===== config.mk =====
export PLATFORM = ihp-sg13g2
export DESIGN_NAME = axi_read_arbiter
export DESIGN_NICKNAME = d
export VERILOG_FILES = /design/src/rtl/axi_read_arbiter.sv
export SDC_FILE = /design/constraint.sdc
export NUM_CORES = 1
export LEC_CHECK = 0
export ABC_AREA = 1
export BUFFER_PORTS_ARGS = -buffer_cell sg13g2_buf_1
export CAP_MARGIN = 10
export CORE_AREA = 18 18 81 84
export CTS_CLUSTER_DIAMETER = 200
export DETAILED_ROUTE_END_ITERATION = 7
export DIE_AREA = 0 0 99 102
export SYNTH_ARGS = -nofsm -noshare
export SYNTH_HDL_FRONTEND = slang
export SYNTH_SLANG_ARGS = --single-unit
export TNS_END_PERCENT = 1

===== constraint.sdc =====
create_clock -name clk -period 0.85 [get_ports clk]
set_clock_uncertainty 0.15 [all_clocks]
set_input_delay 0.17 -clock clk [delete_from_list [all_inputs] [get_ports clk]]
set_output_delay 0.17 -clock clk [all_outputs]
set_load 0.02 [all_outputs]

===== src/rtl/axi_read_arbiter.sv =====
// axi_read_arbiter: shares one AXI read channel between N_PORTS cache miss
// engines. Start-read pulses are latched per port, one owner is selected by
// fixed priority or round-robin, the burst is launched, and completion is
// steered back to the owner. An optional watchdog abandons a burst whose
// r_last never arrives.
module axi_read_arbiter #(
  parameter int N_PORTS        = 2,
  parameter int RR_MODE        = 0,
  parameter int TIMEOUT_CYCLES = 0,
  parameter int CNT_W          = 16,
  localparam int ID_W          = (N_PORTS > 1) ? $clog2(N_PORTS) : 1
) (
  input  logic               clk,
  input  logic               arstn,
  input  logic [N_PORTS-1:0] i_start_read,
  input  logic               i_read_last_axi,
  output logic               o_start_read_axi,
  output logic [N_PORTS-1:0] o_grant,
  output logic [ID_W-1:0]    o_grant_id,
  output logic               o_busy,
  output logic [N_PORTS-1:0] o_read_last,
  output logic [N_PORTS-1:0] o_pending,
  output logic               o_timeout,
  output logic               o_timeout_sticky
);

  typedef enum logic [1:0] {
    S_IDLE  = 2'd0,
    S_START = 2'd1,
    S_WAIT  = 2'd2
  } state_t;

  state_t             state_q, state_d;
  logic [N_PORTS-1:0] pending_q;
  logic [N_PORTS-1:0] grant_q;
  logic [ID_W-1:0]    grant_id_q;
  logic [ID_W-1:0]    rr_ptr_q;
  logic [CNT_W-1:0]   cnt_q;
  logic               sticky_q;

  logic               win_found;
  logic [ID_W-1:0]    win_id;
  logic [ID_W-1:0]    cand;
  logic [ID_W-1:0]    rr_next;
  logic [N_PORTS-1:0] clear_mask;
  logic               grant_set;
  logic               start_pulse;
  logic               last_ok;
  logic               timeout_hit;

  // Winner search over the registered pending vector (never the raw pulses).
  // NOTE: every signal written in an always_comb gets a default first, so no
  // path leaves it unassigned and no latch is inferred.
  always_comb begin
    win_found = 1'b0;
    win_id    = '0;
    cand      = '0;
    for (int i = 0; i < N_PORTS; i++) begin
      cand = (RR_MODE != 0) ? ID_W'((int'(rr_ptr_q) + i) % N_PORTS) : ID_W'(i);
      if (!win_found && pending_q[cand]) begin
        win_found = 1'b1;
        win_id    = cand;
      end
    end
  end

  assign rr_next    = (win_id == ID_W'(N_PORTS - 1)) ? '0 : win_id + 1'b1;
  assign clear_mask = grant_set ? (N_PORTS'(1) << win_id) : '0;

  // Next-state and per-cycle strobes; r_last beats the watchdog on a tie.
  always_comb begin
    state_d     = state_q;
    grant_set   = 1'b0;
    start_pulse = 1'b0;
    last_ok     = 1'b0;
    timeout_hit = 1'b0;
    case (state_q)
      S_IDLE: begin
        if (win_found) begin
          grant_set = 1'b1;
          state_d   = S_START;
        end
      end
      S_START: begin
        start_pulse = 1'b1;
        state_d     = S_WAIT;
      end
      S_WAIT: begin
        if (i_read_last_axi) begin
          last_ok = 1'b1;
          state_d = S_IDLE;
        end else if (TIMEOUT_CYCLES != 0 &&
                     cnt_q == CNT_W'(TIMEOUT_CYCLES - 1)) begin
          timeout_hit = 1'b1;
          state_d     = S_IDLE;
        end
      end
      default: state_d = S_IDLE;
    endcase
  end

  // State register.
  // NOTE: sequential state uses non-blocking assignments so every flop samples
  // the pre-edge values regardless of block ordering.
  always_ff @(posedge clk or negedge arstn) begin
    if (!arstn) state_q <= S_IDLE;
    else        state_q <= state_d;
  end

  // Request latching; a grant clears its own bit even if re-pulsed that cycle.
  always_ff @(posedge clk or negedge arstn) begin
    if (!arstn) pending_q <= '0;
    else        pending_q <= (pending_q | i_start_read) & ~clear_mask;
  end

  // Owner bookkeeping: latch winner on grant, drop ownership on return to IDLE.
  always_ff @(posedge clk or negedge arstn) begin
    if (!arstn) begin
      grant_q    <= '0;
      grant_id_q <= '0;
      rr_ptr_q   <= '0;
    end else if (grant_set) begin
      grant_q    <= N_PORTS'(1) << win_id;
      grant_id_q <= win_id;
      rr_ptr_q   <= rr_next;
    end else if (state_d == S_IDLE) begin
      grant_q    <= '0;
      grant_id_q <= '0;
    end
  end

  // Watchdog counter: cleared at launch, saturating count while waiting.
  always_ff @(posedge clk or negedge arstn) begin
    if (!arstn)                                 cnt_q <= '0;
    else if (state_q == S_START)                cnt_q <= '0;
    else if (state_q == S_WAIT && cnt_q != '1)  cnt_q <= cnt_q + 1'b1;
  end

  // Sticky timeout flag, cleared only by reset.
  always_ff @(posedge clk or negedge arstn) begin
    if (!arstn)           sticky_q <= 1'b0;
    else if (timeout_hit) sticky_q <= 1'b1;
  end

  assign o_start_read_axi = start_pulse;
  assign o_grant          = grant_q;
  assign o_grant_id       = grant_id_q;
  assign o_busy           = (state_q != S_IDLE);
  assign o_read_last      = last_ok ? grant_q : '0;
  assign o_pending        = pending_q;
  assign o_timeout        = timeout_hit;
  assign o_timeout_sticky = sticky_q;

endmodule

===== ihp-sg13g2_excerpts/config.mk =====
# From ihp-sg13g2/config.mk (excerpt)
# The design's config.mk overrides what is set with ?=.
export DONT_USE_CELLS += \
sg13g2_lgcp_1 \
sg13g2_sighold \
sg13g2_slgcp_1 \
sg13g2_dfrbp_2
export IO_PLACER_V ?= Metal2
export IO_PLACER_H ?= Metal3
export CORE_MARGIN ?= 17.5
export PLACE_DENSITY ?= 0.65
export MIN_ROUTING_LAYER    ?= Metal2
export MAX_ROUTING_LAYER    ?= Metal5

===== ihp-sg13g2_excerpts/tech.lef =====
# From ihp-sg13g2/lef/sg13g2_tech.lef (excerpt)
LAYER Metal2
  TYPE ROUTING ;
  DIRECTION VERTICAL ;
  PITCH 0.48 ;
  WIDTH 0.20 ;
END Metal2
LAYER Metal3
  TYPE ROUTING ;
  DIRECTION HORIZONTAL ;
  PITCH 0.42 ;
  WIDTH 0.20 ;
END Metal3
LAYER Metal4
  TYPE ROUTING ;
  DIRECTION VERTICAL ;
  PITCH 0.48 ;
  WIDTH 0.20 ;
END Metal4
LAYER Metal5
  TYPE ROUTING ;
  DIRECTION HORIZONTAL ;
  PITCH 0.42 ;
  WIDTH 0.20 ;
END Metal5
# From ihp-sg13g2/lef/sg13g2_stdcell.lef (excerpt)
SITE CoreSite
  CLASS CORE ;
  SIZE 0.48 BY 3.78 ;
END CoreSite

===== ihp-sg13g2_excerpts/setRC.tcl =====
# From ihp-sg13g2/setRC.tcl (excerpt)
# kohm/um and pF/um, for estimates until the routed wires are extracted.
set_layer_rc -layer Metal2 -resistance 2.53519E-03 -capacitance 1.69121E-04
set_layer_rc -layer Metal3 -resistance 1.54329E-03 -capacitance 1.82832E-04
set_layer_rc -layer Metal4 -resistance 6.31424E-04 -capacitance 1.66454E-04
set_layer_rc -layer Metal5 -resistance 6.84051E-04 -capacitance 8.57431E-05
set_wire_rc -signal -resistance 2.07259E-03 -capacitance 1.73072E-04
set_wire_rc -clock -resistance 2.48603E-03 -capacitance 1.44812E-04

===== ihp-sg13g2_excerpts/cells.lib =====
/* Parts of the Liberty data used for synthesis and timing (excerpt, values as in the source). It
   holds, for a selection of cell families, the type with the most instances after synthesis of run
   1. Some cells of the worst setup path after synthesis of run 1 are included. Delay tables are
   given for some arcs of that path. Further tables are examples, with their first few index points
   only. Other cells, attributes and tables are omitted. */
/* ihp-sg13g2/lib/sg13g2_stdcell_typ_1p20V_25C.lib */
library (sg13g2_stdcell_typ_1p20V_25C) {
  delay_model : table_lookup;
  capacitive_load_unit (1,pf);
  leakage_power_unit : "1pW";
  time_unit : "1ns";
  voltage_unit : "1V";
  input_threshold_pct_fall : 50;
  input_threshold_pct_rise : 50;
  nom_temperature : 25;
  nom_voltage : 1.2;
  output_threshold_pct_fall : 50;
  output_threshold_pct_rise : 50;
  slew_lower_threshold_pct_fall : 20;
  slew_lower_threshold_pct_rise : 20;
  slew_upper_threshold_pct_fall : 80;
  slew_upper_threshold_pct_rise : 80;
  operating_conditions (sg13g2_stdcell_typ_1p20V_25C) {
    process : 1;
    temperature : 25;
    voltage : 1.2;
  }
  lu_table_template (TIMING_DELAY_7x7ds1) {
    variable_1 : input_net_transition;
    variable_2 : total_output_net_capacitance;
  }
  power_lut_template (passive_POWER_7x1ds1) {
    variable_1 : input_transition_time;
  }
  cell (sg13g2_dfrbpq_1) {
    area : 48.9888;
    cell_leakage_power : 510.516;
    pin (Q) {
      direction : "output";
      function : "IQ";
      max_capacitance : 0.3;
      timing () {
        related_pin : "CLK";
        timing_sense : non_unate;
        timing_type : rising_edge;
        cell_rise (TIMING_DELAY_7x7ds1) {
          index_1 ("0.0186, 0.0966, 0.174, 0.3294, 0.6408, 1.263, 2.5074");
          index_2 ("0.001, 0.0234, 0.039, 0.0648, 0.108, 0.18, 0.3");
          values ( \
            "0.156312, 0.221556, 0.264872, 0.336742, 0.456284, 0.655461, 0.98727", \
            "0.193883, 0.259702, 0.303134, 0.374646, 0.494267, 0.693571, 1.02603", \
            "0.219552, 0.28525, 0.328671, 0.400172, 0.519756, 0.718981, 1.05283", \
            "0.258003, 0.323679, 0.367198, 0.438686, 0.558207, 0.75734, 1.0894", \
            "0.313349, 0.378983, 0.422406, 0.494019, 0.613563, 0.812697, 1.14462", \
            "0.389671, 0.455303, 0.498808, 0.570266, 0.689911, 0.889149, 1.22102", \
            "0.492522, 0.55849, 0.601935, 0.673454, 0.793027, 0.992345, 1.32417" \
          );
        }
      }
    }
    pin (CLK) {
      direction : "input";
      capacitance : 0.00276968;
      rise_capacitance : 0.00296935;
      fall_capacitance : 0.00253673;
      internal_power () {
        rise_power (passive_POWER_7x1ds1) {
          index_1 ("0.0186, 0.0966, 0.174");
          values ( \
            "0.0110468, 0.0106605, 0.0106869" \
          );
        }
      }
    }
    pin (D) {
      direction : "input";
      capacitance : 0.00141962;
      rise_capacitance : 0.00140953;
      fall_capacitance : 0.00142972;
    }
    pin (RESET_B) {
      direction : "input";
      capacitance : 0.00508666;
      rise_capacitance : 0.00509659;
      fall_capacitance : 0.00507838;
    }
    ff (IQ,IQN) {
      clear : "RESET_B'";
      clocked_on : "CLK";
      next_state : "D";
    }
  }
  cell (sg13g2_inv_1) {
    area : 5.4432;
    cell_leakage_power : 63.0032;
    pin (Y) {
      direction : "output";
      function : "!(A)";
      max_capacitance : 0.3;
    }
    pin (A) {
      direction : "input";
      capacitance : 0.00286745;
      rise_capacitance : 0.0029192;
      fall_capacitance : 0.00281571;
    }
  }
  cell (sg13g2_inv_2) {
    area : 7.2576;
    pin (Y) {
      direction : "output";
      function : "!(A)";
      max_capacitance : 0.6;
      timing () {
        related_pin : "A";
        timing_sense : negative_unate;
        timing_type : combinational;
        cell_fall (TIMING_DELAY_7x7ds1) {
          index_1 ("0.0186, 0.0966, 0.174, 0.3294, 0.6408, 1.263, 2.5074");
          index_2 ("0.001, 0.0468, 0.078, 0.1296, 0.216, 0.36, 0.6");
          values ( \
            "0.0173028, 0.0716669, 0.106156, 0.163123, 0.258475, 0.417396, 0.68226", \
            "0.0342181, 0.117249, 0.15504, 0.213225, 0.308645, 0.46743, 0.732307", \
            "0.0429622, 0.15119, 0.195612, 0.259395, 0.357625, 0.516723, 0.781222", \
            "0.0539328, 0.201876, 0.259013, 0.336465, 0.4471, 0.613105, 0.878538", \
            "0.0687964, 0.27678, 0.354385, 0.456963, 0.594909, 0.787725, 1.07158", \
            "0.0883517, 0.380479, 0.491683, 0.632519, 0.819937, 1.06572, 1.40555", \
            "0.113438, 0.515765, 0.676644, 0.88139, 1.14059, 1.48104, 1.92428" \
          );
        }
      }
    }
    pin (A) {
      direction : "input";
      capacitance : 0.00567488;
      rise_capacitance : 0.0057764;
      fall_capacitance : 0.00557335;
    }
  }
  cell (sg13g2_nand2_1) {
    area : 7.2576;
    cell_leakage_power : 81.2456;
    pin (Y) {
      direction : "output";
      function : "!(A*B)";
      max_capacitance : 0.3;
    }
    pin (A) {
      direction : "input";
      capacitance : 0.00288593;
      rise_capacitance : 0.00292764;
      fall_capacitance : 0.00284422;
    }
    pin (B) {
      direction : "input";
      capacitance : 0.00297812;
      rise_capacitance : 0.00309603;
      fall_capacitance : 0.0028602;
    }
  }
  cell (sg13g2_nor4_1) {
    area : 10.8864;
    pin (Y) {
      direction : "output";
      function : "!(A+B+C+D)";
      max_capacitance : 0.3;
      timing () {
        related_pin : "B";
        timing_sense : negative_unate;
        timing_type : combinational;
        cell_rise (TIMING_DELAY_7x7ds1) {
          index_1 ("0.0186, 0.0966, 0.174, 0.3294, 0.6408, 1.263, 2.5074");
          index_2 ("0.001, 0.0234, 0.039, 0.0648, 0.108, 0.18, 0.3");
          values ( \
            "0.110973, 0.377816, 0.561058, 0.863887, 1.37066, 2.21586, 3.62286", \
            "0.136035, 0.404107, 0.587948, 0.891238, 1.39861, 2.24406, 3.65119", \
            "0.152795, 0.425111, 0.609337, 0.912966, 1.42021, 2.26533, 3.6744", \
            "0.176436, 0.465207, 0.650311, 0.954239, 1.46609, 2.30749, 3.71512", \
            "0.20601, 0.536736, 0.730395, 1.03846, 1.54689, 2.39279, 3.80151", \
            "0.242056, 0.649116, 0.865109, 1.19216, 1.71385, 2.56176, 3.97013", \
            "0.303205, 0.820733, 1.07775, 1.44935, 2.01475, 2.89457, 4.31428" \
          );
        }
      }
    }
    pin (A) {
      direction : "input";
      capacitance : 0.00298675;
      rise_capacitance : 0.0029524;
      fall_capacitance : 0.00302109;
    }
    pin (B) {
      direction : "input";
      capacitance : 0.003003;
      rise_capacitance : 0.00299387;
      fall_capacitance : 0.00301212;
    }
    pin (C) {
      direction : "input";
      capacitance : 0.00297233;
      rise_capacitance : 0.00298617;
      fall_capacitance : 0.00295848;
    }
    pin (D) {
      direction : "input";
      capacitance : 0.00283259;
      rise_capacitance : 0.00292446;
      fall_capacitance : 0.00274073;
    }
  }
}

# Yosys cells after proc, flatten, opt, wreduce, memory -nomap -nowiden
# Index checks and enable logic that the tools add are counted.
[totals]
out_inout_bits = 11
regBits = 7
word_cells = 33
[op_classes]
eq_ne = 2
bitwise_logic = 3
mux = 17
shifts = 1
reduce_logical = 6
[op_table]
columns = ["op", "count"]
rows = [
  ["$mux 2", 6],
  ["$mux 1", 10],
  ["$pmux 2 s3", 1],
  ["$logic_not 2->1", 2],
  ["$reduce_bool 2->1", 2],
  ["$and 2x2->2", 1],
  ["$eq 2x1->1 const B", 1],
  ["$eq 2x2->1 const B", 1],
  ["$not 2->2", 1],
  ["$or 2x2->2", 1],
  ["$shl 1x1->2 const A", 1],
  ["$logic_and 1x1->1", 1],
  ["$logic_not 1->1", 1],
]

# Longest topological paths before layout
# Gate-level depths: netlist of run 1.
[logic_depth]
depth_word = 9
depth_mapped = 5
mapped_depth_nobuf = 5

# Worst setup path after synthesis of run 1
# No wires, ideal clock.
[synth_path]
path_kind = "register to output"
from = "reg state_q[1]"
to = "out o_read_last[0]"
n_path_buf = 0
arrival_time_ps = 598
path_stages_with_launch = 3
setup_slack_ps = -68
cell_sequence = "dfrbpq_1 -> inv_2 -> nor4_1"
[synth_via]
elab_chain_len = 3
[synth_lines]
columns = ["element", "line_no", "text"]
rows = [
  ["from (decl)", "33", "state_t state_q, state_d;"],
  ["from (signal assigned)", "107", "else state_q <= state_d;"],
  ["$eq 2x2->1", "77", "case (state_q)"],
  ["$mux 1", "77", ""],
  ["$mux 2", "149", "assign o_read_last = last_ok ? grant_q : '0;"],
  ["to (decl)", "21", "output logic [N_PORTS-1:0] o_read_last,"],
]
# No other way between the ends.

# Worst setup path in the final report of run 1
# Ends and elaborated chain as after synthesis.

# Use of the excerpt's cells after synthesis of run 1
[synth_cell_usage]
columns = ["lib_cell", "count", "total_area_um2"]
rows = [
  ["inv_1", 9, 49.0],
  ["dfrbpq_1", 6, 293.9],
  ["nand2_1", 5, 36.3],
  ["inv_2", 3, 21.8],
  ["nor4_1", 2, 21.8],
  ["types not in the excerpt (10)", 14, 136.0],
  ["total", 39, 558.8],
]

# Cell delays on the worst setup path before layout of run 1
# No wires, ideal clock.
[synth_launch]
path_kind = "register to output"
launch_clk_at_ns = 0.0000
[synth_path_arcs]
columns = ["lib_cell", "arc", "edges", "in_slew_ns", "load_pF", "arc_delay_ns"]
rows = [
  ["dfrbpq_1", "CLK -> Q", "rise -> rise", 0.0000, 0.0203, 0.2035],
  ["inv_2", "A -> Y", "rise -> fall", 0.0913, 0.0115, 0.0517],
  ["nor4_1", "B -> Y", "fall -> rise", 0.0360, 0.0200, 0.3431],
]
[synth_path_end]
arrival_time_ns = 0.5984
t_required_ns = 0.5300
setup_slack_ns = -0.0684

==> summary.md, run 1 <==
| Metric | Value |
|---|---|
| Routed vias | 259 |
| Post-synthesis simple-gate area fraction | 24.0% |
| N_taps | 0 |
| Layout net count | 67 |
| Starting Density | 13.9% |
| Complex-gate fraction of the synthesized area | 3.56% |
| Post-Route WL | 1190 um |
| ANT cells | 0 |
| Metal3 GRT Util | 2.90% |
| Setup ws final | -0.0986 ns |
| XOR/XNOR share of the synthesized area | 0% |
| Largest family of logic cells by synthesized area | simple AND/OR/NAND/NOR gates |
| Most frequent cells after synthesis | inv_1, dfrbpq_1, nand2_1, buf_1, inv_2 |
| Dpl cell area | 691 um2 |
| RSZ-0062 raised after global routing | yes |
| Reg2reg end | o_grant_id$_DFFE_PN0P_ |
| Tightest Hold Check Type | input pin to register |
| Final Util | 20.0% |
| Clock root cell | buf_2 |
| Count of cell types in the netlist | 15 |
| Dominant synthesized flop cell | dfrbpq_1 |
| Vias per std cell | 4.32 |
| Seq/Total Area, Yosys | 52.6% |
| Core ar. | 4010 um2 |
| Min-Delay Startpoint | i_start_read[0] |
| Final Hold Fails | 0 |
| R2r worst-path depth | 6 |
| Multi-input gate area | 176 um2 |
| Max Cap Viol | 0 |
| Share of the synthesized area in the top cell type | 52.6% |
| Vias in the first global route | 313 |
| IO Port Bufs | 13 |
| Crit path capture type | output port |
| Post-Synthesis Cells | 39 |
| Max-fanout violation count | 0 |
| GR Layer Usage Metal4 | 0% |
| Mux share of post-synthesis cell area | 0% |
| Row count | 17 |
| Hold buffers post-CTS | 0 |
| Final period utilization | 112% |
| Cell taking the most area after synthesis | dfrbpq_1 |
| Failing checks | setup timing |
| Largest net degree at the start of global routing | 7 |
| Pleak | 202 nW |
| Gr busiest metal | Metal2 |
| CTS clk-pin slew, worst paths | 0.04 ns |
| Crit start category | register |
| Wire length per cell | 19.9 um |
| GRT Total Usage | 2.02% |
| Actual slew at the worst max-slew pin | 0.171 ns |
| Most frequent cell after synthesis | inv_1 |
| H-tree Lvls | 1 |
| Setup slack, reg-to-reg | 0.03 ns |
| Worst vdd ir | 6.27 mV |
| CTS tree | built |
| Flops & latches, synth | 6 |
| Run status | finished with violations |
| Reg area | 296 um2 |
| Crit Path Class | register to output port |
| Critical path arrival | 0.63 ns |
| Initial DRC Count | 12 |
| CTS buffer count | 3 |
| Worst r2r src | state_q[0]$_DFF_PN0_ |
| 1st-pass router iterations | 2 |
| Final setup fails | 4 |
| Design Area, Final | 804 um2 |
| Crit-path max FO | 3 |
| Slew margin rel. | 93.2% |
| CP required | 0.53 ns |
| Global-route wire length before repair | 2050 um |
| Grt ovf | 0 |
| # fillers | 304 |
| CTS Sinks | 6 |
| Synth warnings | 1 |
| Hold Path Stages | 3 |
| Clock latency on the worst-skew pair | 0.15 ns |
| Max clock buf depth | 2 |
| GP Congestion | 0.462 |
| Fin crit period | 0.949 ns |
| Initial antenna violation count | 0 |
| Peak Freq | 1.05 GHz |
| Max Slew Vio Count | 0 |
| Detail Route Antenna Nets | 0 |
| PwrDens | 1690 nW/um2 |
| Die X | 99 um |
| I/O Pins | 16 |
| DRC viols | 0 |
| DIE AREA | 10100 um2 |
| Mean area per synthesized cell | 14.3 um2 |
| Share of cells above drive strength 1 | 43.3% |
| Hold Path End | o_pending[0]$_DFF_PN0_ |
| Global Route Metal2 Usage | 5.45% |
| Post-Syn Area | 559 um2 |
| Synth area leaders | dfrbpq_1, inv_1, nand2_1 |
| Die Y | 102 um |
| Synth-to-layout area growth | 43.8% |
| HPWL Detailed | 1040 um |
[sequential cells by signal (all words and copies together), names as in the netlist]
register,count
o_grant,1
o_grant_id,1
state_q,2
o_pending,2
[layer usage]
metal   up-vias  routed length [um]
Metal3        2                 441
Metal1      156                   -
Metal5        -                   0
Metal4        0                   4
Metal2      101                 748
[through the flow]
| stage | hold slack, ns | total power (W) | setup WS [ns] | setup TNS (ns) | instances |
|---|---|---|---|---|---|
| 3_5_place_dp | 0.179 | 0.00109 | -0.0391 | -0.0699 | 57 |
| 4_1_cts | 0.0345 | 0.00132 | -0.112 | -0.437 | 60 |
| 5_1_grt | 0.0477 | 0.00147 | -0.154 | -0.779 | 60 |
| 2_1_floorplan | 0.117 | 0.000901 | -0.0684 | -0.137 | 40 |
| 6_report | 0.0354 | 0.00136 | -0.0986 | -0.381 | 60 |
| 3_3_place_gp | 0.165 | 0.00108 | -0.0191 | -0.0355 | 57 |
[placed cells by master, fill, tap and decap left out, types with 2 or more instances in the layout]
cell type,n
buf_1,10
buf_2,10
buf_8,3
dfrbpq_1,5
inv_1,8
inv_2,4
nand2_1,5
nand2_2,2
nor2_2,2
nor4_2,2
tielo,2
[worst max path at each step]
stage / from / end / slack, ns
after floorplan: state_q[1]$_DFF_PN0_ / o_read_last[0] / -0.07
after global placement: i_read_last_axi / o_read_last[1] / -0.02
after detailed placement: i_read_last_axi / o_read_last[1] / -0.04
after CTS: state_q[1]$_DFF_PN0_ / o_read_last[1] / -0.11
after global routing: state_q[0]$_DFF_PN0_ / o_read_last[1] / -0.15
final: state_q[1]$_DFF_PN0_ / o_read_last[0] / -0.1
[cells by family (layout without fill, tap and decap cells)]
group	after synthesis	count (layout)
AOI/OAI and AO/OA	2	2
other	1	2
DFF	6	6
and+or+nand+nor	14	14
buffers and inverters	16	36
[critical path, stage by stage (launching register included)]
cell	delay, ns
dfrbpq_1	0.19
inv_2	0.05
nor4_2	0.11
buf_2	0.13
[report_power, final]
part / internal, W / total, W / switching [W]
Combinational: 0.000290 / 0.000622 / 0.000332
Clock: 0.0000693 / 0.000135 / 0.0000651
Sequential: 0.000552 / 0.000600 / 0.0000486
Total: 0.000911 / 0.00136 / 0.000446
[cell type report]
| class | count | share of cell area [%] |
|---|---|---|
| Inverter | 13 | 10.4 |
| Tie cell | 2 | 1.81 |
| Clock buffer | 3 | 3.39 |
| Multi-Input combinational cell | 16 | 21.9 |
| Timing Repair Buffer | 20 | 25.7 |
| Sequential cell | 6 | 36.8 |
[what timing repair did]
action,CTS,global route
resized for setup,12,4
endpoints found under the setup margin,8,10
gates cloned,0,0
pin swaps,2,1
setup buffers,0,0
No activity file was read; power rests on OpenSTA's default activity.
==> run 2, diff against run 1 <==
- GPL_ROUTABILITY_DRIVEN: unset -> 1
- SETUP_SLACK_MARGIN: unset -> 0.05
==> summary.md, run 2 (synthesized netlist as in run 1, its figures left out) <==
| Metric | Value |
|---|---|
| Row count | 17 (unchanged) |
| Critical path arrival | 0.63 ns (about the same) |
| Die Y | 102 um (unchanged) |
| Commonest non-fill, non-tap cell in the layout | buf_1 |
| Starting Density | 13.9% (unchanged) |
| Final setup fails | 5 (was 4) |
| Synth-to-layout area growth | 40.3% (was 43.8%) |
| GRT Total Usage | 1.98% (was 2.02%) |
| Metal3 WL post-DR | 508 um (was 441 um) |
| Wire length per cell | 21.5 um (was 19.9 um) |
| Crit-path max FO | 5 (was 3) |
| DIE AREA | 10100 um2 (unchanged) |
| Multi-input gate area | 176 um2 (unchanged) |
| H-tree Lvls | 1 (unchanged) |
| Core ar. | 4010 um2 (unchanged) |
| Setup ws final | -0.104 ns (was -0.0986 ns) |
| N_taps | 0 (unchanged) |
| Worst vdd ir | 4.94 mV (was 6.27 mV) |
| Final Hold Fails | 0 (unchanged) |
| Grt ovf | 0 (unchanged) |
| CTS clk-pin slew, worst paths | 0.04 ns (about the same) |
| Routed wl Metal4 | 15 um (was 4 um) |
| Peak Freq | 1.05 GHz (about the same) |
| Max clock buf depth | 2 (unchanged) |
| CTS tree | built (unchanged) |
| Metal2 wire length | 744 um (was 748 um) |
| Initial antenna violation count | 0 (unchanged) |
| Reg area | 298 um2 (was 296 um2) |
| Fin crit period | 0.954 ns (was 0.949 ns) |
| ANT cells | 0 (unchanged) |
| Slew margin rel. | 93.0% (was 93.2%) |
| IO Port Bufs | 13 (unchanged) |
| Pleak | 201 nW (was 202 nW) |
| Setup slack, reg-to-reg | -0.01 ns (was 0.03 ns) |
| RSZ-0062 raised after global routing | yes (unchanged) |
| Crit start category | register (unchanged) |
| Max Cap Viol | 0 (unchanged) |
| Clock root cell | buf_2 (unchanged) |
| Crit Path Class | register to output port (unchanged) |
| Detail Route Antenna Nets | 0 (unchanged) |
| Most frequent cells in the layout | buf_1, buf_2, inv_1 (was buf_2, buf_1, inv_1) |
| Final period utilization | 112% (about the same) |
| Crit path capture type | output port (unchanged) |
| Max-fanout violation count | 0 (unchanged) |
| Uppermost layer routed | Metal4 (unchanged) |
| CP required | 0.53 ns (about the same) |
| # fillers | 308 (was 304) |
| Routed vias | 281 (was 259) |
| DRC viols | 0 (unchanged) |
| Clock latency on the worst-skew pair | 0.14 ns (was 0.15 ns) |
| Worst slack, placed | -0.0318 ns (was -0.0391 ns) |
| Largest net degree at the start of global routing | 7 (unchanged) |
| Max Slew Vio Count | 0 (unchanged) |
| I/O Pins | 16 (unchanged) |
| Actual slew at the worst max-slew pin | 0.176 ns (was 0.171 ns) |
| Post-Route WL | 1270 um (was 1190 um) |
| Vias in the first global route | 294 (was 313) |
| Failing checks | setup timing (unchanged) |
| Run status | finished with violations (unchanged) |
| 1st-pass router iterations | 2 (unchanged) |
| Initial DRC Count | 49 (was 12) |
| Final setup TNS | -0.331 ns (was -0.381 ns) |
| Design Power | 0.00134 W (was 0.00136 W) |
| Vias per std cell | 4.76 (was 4.32) |
| PwrDens | 1720 nW/um2 (was 1690 nW/um2) |
| Layout net count | 66 (was 67) |
| Die X | 99 um (unchanged) |
| CTS Sinks | 6 (unchanged) |
| Share of cells above drive strength 1 | 42.4% (was 43.3%) |
| Tightest Hold Check Type | input pin to register (unchanged) |
| WHS | 0.0431 ns (was 0.0354 ns) |
| Global-route wire length before repair | 1930 um (was 2050 um) |
| GP Congestion | 0.462 (about the same) |
| HPWL Detailed | 1040 um (about the same) |
| CTS buffer count | 3 (unchanged) |
==> run 2: metal layers <==
metal	vias up	global-route usage, %
Metal1	153	-
Metal2	126	5.27
Metal5	-	0
Metal3	2	2.90
Metal4	0	0
==> run 2: timing repair <==
item                       4_1_cts  5_1_grt
gates resized for setup          9        4
setup buffers                    0        2
hold buffers                     0        0
pin swaps                        3        2
setup endpoints to repair       11       13
==> run 2: layout make-up <==
cell class | instances | share of cell area [%]
inverters | 13 | 11.1
tie cells | 2 | 1.85
repair buffers | 19 | 23.1
clock buffers | 3 | 3.47
flip-flops and latches | 6 | 38.0
multi-input cells | 16 | 22.5
==> run 2: final timing paths <==
check | from | endpoint | depth (start not counted)
worst min register to register | o_grant[0]$_DFFE_PN0P_ | o_grant[0]$_DFFE_PN0P_ | 2
max in group asynchronous | arstn | state_q[1]$_DFF_PN0_ | 1
worst min-delay path | i_start_read[0] | o_pending[0]$_DFF_PN0_ | 3
worst max-delay path | state_q[0]$_DFF_PN0_ | o_read_last[1] | 2
min in group asynchronous | arstn | state_q[0]$_DFF_PN0_ | 1
worst max register to register | state_q[0]$_DFF_PN0_ | o_grant_id$_DFFE_PN0P_ | 5
==> run 2: where the power goes <==
part	internal [W]	total, W	switching, W
registers	0.000556	0.000615	0.0000592
clock network	0.0000693	0.000135	0.0000656
logic	0.000262	0.000594	0.000332
==> run 2: worst max-delay path, stage by stage, from the launching register on <==
cell,delay (ns)
dfrbpq_2,0.21
nor4_2,0.14
buf_2,0.13
==> run 2: per-stage QoR <==
step	utilization [%]	instance area, um2	cells
2_1_floorplan	-	588	40
3_3_place_gp	17.2	691	54
3_5_place_dp	17.2	691	54
4_1_cts	18.6	748	57
5_1_grt	19.5	784	59
6_report	19.5	784	59
==> run 3, diff against run 2 <==
- PLACE_DENSITY: unset -> 0.35
==> summary.md, run 3 (synthesized netlist as in run 1, its figures left out) <==
| Metric | Value |
|---|---|
| Run status | finished with violations (unchanged) |
| Failing checks | setup timing (unchanged) |
| Synth-to-layout area growth | 46.8% (was 40.3%) |
| Peak Freq | 1.06 GHz (was 1.05 GHz) |
| H-tree Lvls | 1 (unchanged) |
| Vias in the first global route | 302 (was 294) |
| Initial antenna violation count | 0 (unchanged) |
| Tightest Hold Check Type | input pin to register (unchanged) |
| # fillers | 302 (was 308) |
| Core ar. | 4010 um2 (unchanged) |
| Worst vdd ir | 12.9 mV (was 4.94 mV) |
| RSZ-0062 raised after global routing | yes (unchanged) |
| Crit Path Class | register to output port (unchanged) |
| Clock root cell | buf_2 (unchanged) |
| Final setup fails | 5 (unchanged) |
| Crit path buffers/inverters | 1 (unchanged) |
| Detail Route Antenna Nets | 0 (unchanged) |
| Wire length per cell | 20.2 um (was 21.5 um) |
| Delay-heaviest family, CP | flip-flops (unchanged) |
| Critical path arrival | 0.62 ns (was 0.63 ns) |
| Max clock buf depth | 2 (unchanged) |
| Die X | 99 um (unchanged) |
| Routed wl Metal4 | 0 um (was 15 um) |
| 1st-pass router iterations | 2 (unchanged) |
| Final Hold Fails | 0 (unchanged) |
| CP max stage delay | 0.22 ns (was 0.21 ns) |
| Worst slack, placed | -0.0293 ns (was -0.0318 ns) |
| CTS Sinks | 6 (unchanged) |
| Slowest-stage cell, CP | dfrbpq_2 (unchanged) |
| Reg2reg end | o_grant_id$_DFFE_PN0P_ (unchanged) |
| Largest net degree at the start of global routing | 7 (unchanged) |
| CP endpoint | o_read_last[1] (unchanged) |
| Clock latency on the worst-skew pair | 0.14 ns (about the same) |
| Metal2 wire length | 721 um (was 744 um) |
| Slew margin rel. | 93.2% (was 93.0%) |
| ANT cells | 0 (unchanged) |
| Starting Density | 13.9% (unchanged) |
| CTS buffer count | 3 (unchanged) |
| Max Slew Vio Count | 0 (unchanged) |
| Layout net count | 66 (unchanged) |
| Min-Delay Startpoint | i_start_read[0] (unchanged) |
| Pleak | 201 nW (about the same) |
| Global-route wire length before repair | 1910 um (was 1930 um) |
| Vias per std cell | 4.31 (was 4.76) |
| I/O Pins | 16 (unchanged) |
| Post-Route WL | 1190 um (was 1270 um) |
| Critical Path Source | state_q[0]$_DFF_PN0_ (unchanged) |
| WP depth | 2 (unchanged) |
| CTS clk-pin slew, worst paths | 0.04 ns (about the same) |
| CP required | 0.53 ns (about the same) |
| Commonest non-fill, non-tap cell in the layout | buf_2 (was buf_1) |
| PwrDens | 1700 nW/um2 (was 1720 nW/um2) |
| Setup slack, reg-to-reg | -0.03 ns (was -0.01 ns) |
| Row count | 17 (unchanged) |
| Max Cap Viol | 0 (unchanged) |
| HPWL Detailed | 1010 um (was 1040 um) |
| N_taps | 0 (unchanged) |
| Grt ovf | 0 (unchanged) |
| Setup ws final | -0.0921 ns (was -0.104 ns) |
| Placed cell count | 55 (was 54) |
| Crit-path max FO | 5 (unchanged) |
| Actual slew at the worst max-slew pin | 0.171 ns (was 0.176 ns) |
| Initial DRC Count | 11 (was 49) |
| R2r worst-path depth | 5 (unchanged) |
| Critical path cell sequence | nor4_2 -> buf_2 (unchanged) |
| GRT Total Usage | 1.81% (was 1.98%) |
| IO Port Bufs | 13 (unchanged) |
| Most frequent cells in the layout | buf_2, inv_1, buf_1 (was buf_1, buf_2, inv_1) |
| Final period utilization | 111% (was 112%) |
| Metal3 WL post-DR | 470 um (was 508 um) |
| Crit start category | register (unchanged) |
| DIE AREA | 10100 um2 (unchanged) |
| Non-Filler Instances | 59 (unchanged) |
| Die Y | 102 um (unchanged) |
| GP Congestion | 0.455 (was 0.462) |
| Fin crit period | 0.942 ns (was 0.954 ns) |
| Max-fanout violation count | 0 (unchanged) |
| Share of cells above drive strength 1 | 45.8% (was 42.4%) |
| Worst r2r src | state_q[0]$_DFF_PN0_ (unchanged) |
| Routed vias | 254 (was 281) |
| Crit path capture type | output port (unchanged) |
| CTS tree | built (unchanged) |
| DRC viols | 0 (unchanged) |
-- run 3: worst min-delay path by stage --
| stage | endpoint | slack [ns] | depth (start not counted) |
|---|---|---|---|
| floorplan | o_grant[0]$_DFFE_PN0P_ | 0.12 | 0 |
| global placement | o_pending[1]$_DFF_PN0_ | 0.17 | 2 |
| detailed placement | o_pending[1]$_DFF_PN0_ | 0.18 | 2 |
| CTS | o_pending[0]$_DFF_PN0_ | 0.04 | 3 |
| global route | o_pending[0]$_DFF_PN0_ | 0.04 | 3 |
| finish | o_pending[0]$_DFF_PN0_ | 0.04 | 3 |
-- run 3: worst register-to-register path: stages (launching register included) --
cell	delay, ns
dfrbpq_2	0.22
buf_1	0.09
buf_1	0.07
nor3_2	0.10
nand2_1	0.09
nand2_1	0.04
-- run 3: layout make-up --
type	instances	area, um2	area share (%)
flip-flops and latches	6	299	36.5
repair buffers	19	221	27.0
multi-input cells	16	176	21.5
inverters	13	81.6	9.96
clock buffers	3	27.2	3.32
tie cells	2	14.5	1.77
-- run 3: metal layers --
layer / track usage, % / vias up / share of wire [%]
Metal4: 0 / 0 / 0
Metal5: 0 / - / 0
Metal3: 2.38 / 0 / 39
Metal2: 5.17 / 100 / 61
Metal1: - / 154 / -
-- run 3: power by group --
group	total, W	switching (W)	internal [W]
combinational	0.000648	0.000325	0.000323
sequential	0.000617	0.0000570	0.000560
clock	0.000131	0.0000612	0.0000692
total	0.00140	0.000443	0.000952
-- run 3: what timing repair did --
item / in CTS / in global routing
cloned: 0 / 0
pin swaps: 2 / 2
endpoints found under the hold margin: 0 / 0
gates resized for setup: 11 / 5
hold buffers: 0 / 0
setup endpoints to repair: 10 / 14
setup buffers: 1 / 0
-- run 3: per-stage QoR --
stage / cell area [um2] / hold slack, ns / setup TNS, ns / power [W] / util (%)
2_1_floorplan: 588 / 0.117 / 0 / 0.000915 / -
3_3_place_gp: 699 / 0.173 / -0.0370 / 0.00109 / 17.4
3_5_place_dp: 699 / 0.178 / -0.0625 / 0.00109 / 17.4
4_1_cts: 778 / 0.0447 / -0.395 / 0.00133 / 19.4
5_1_grt: 820 / 0.0388 / -0.902 / 0.00152 / 20.5
6_report: 820 / 0.0426 / -0.322 / 0.00140 / 20.5
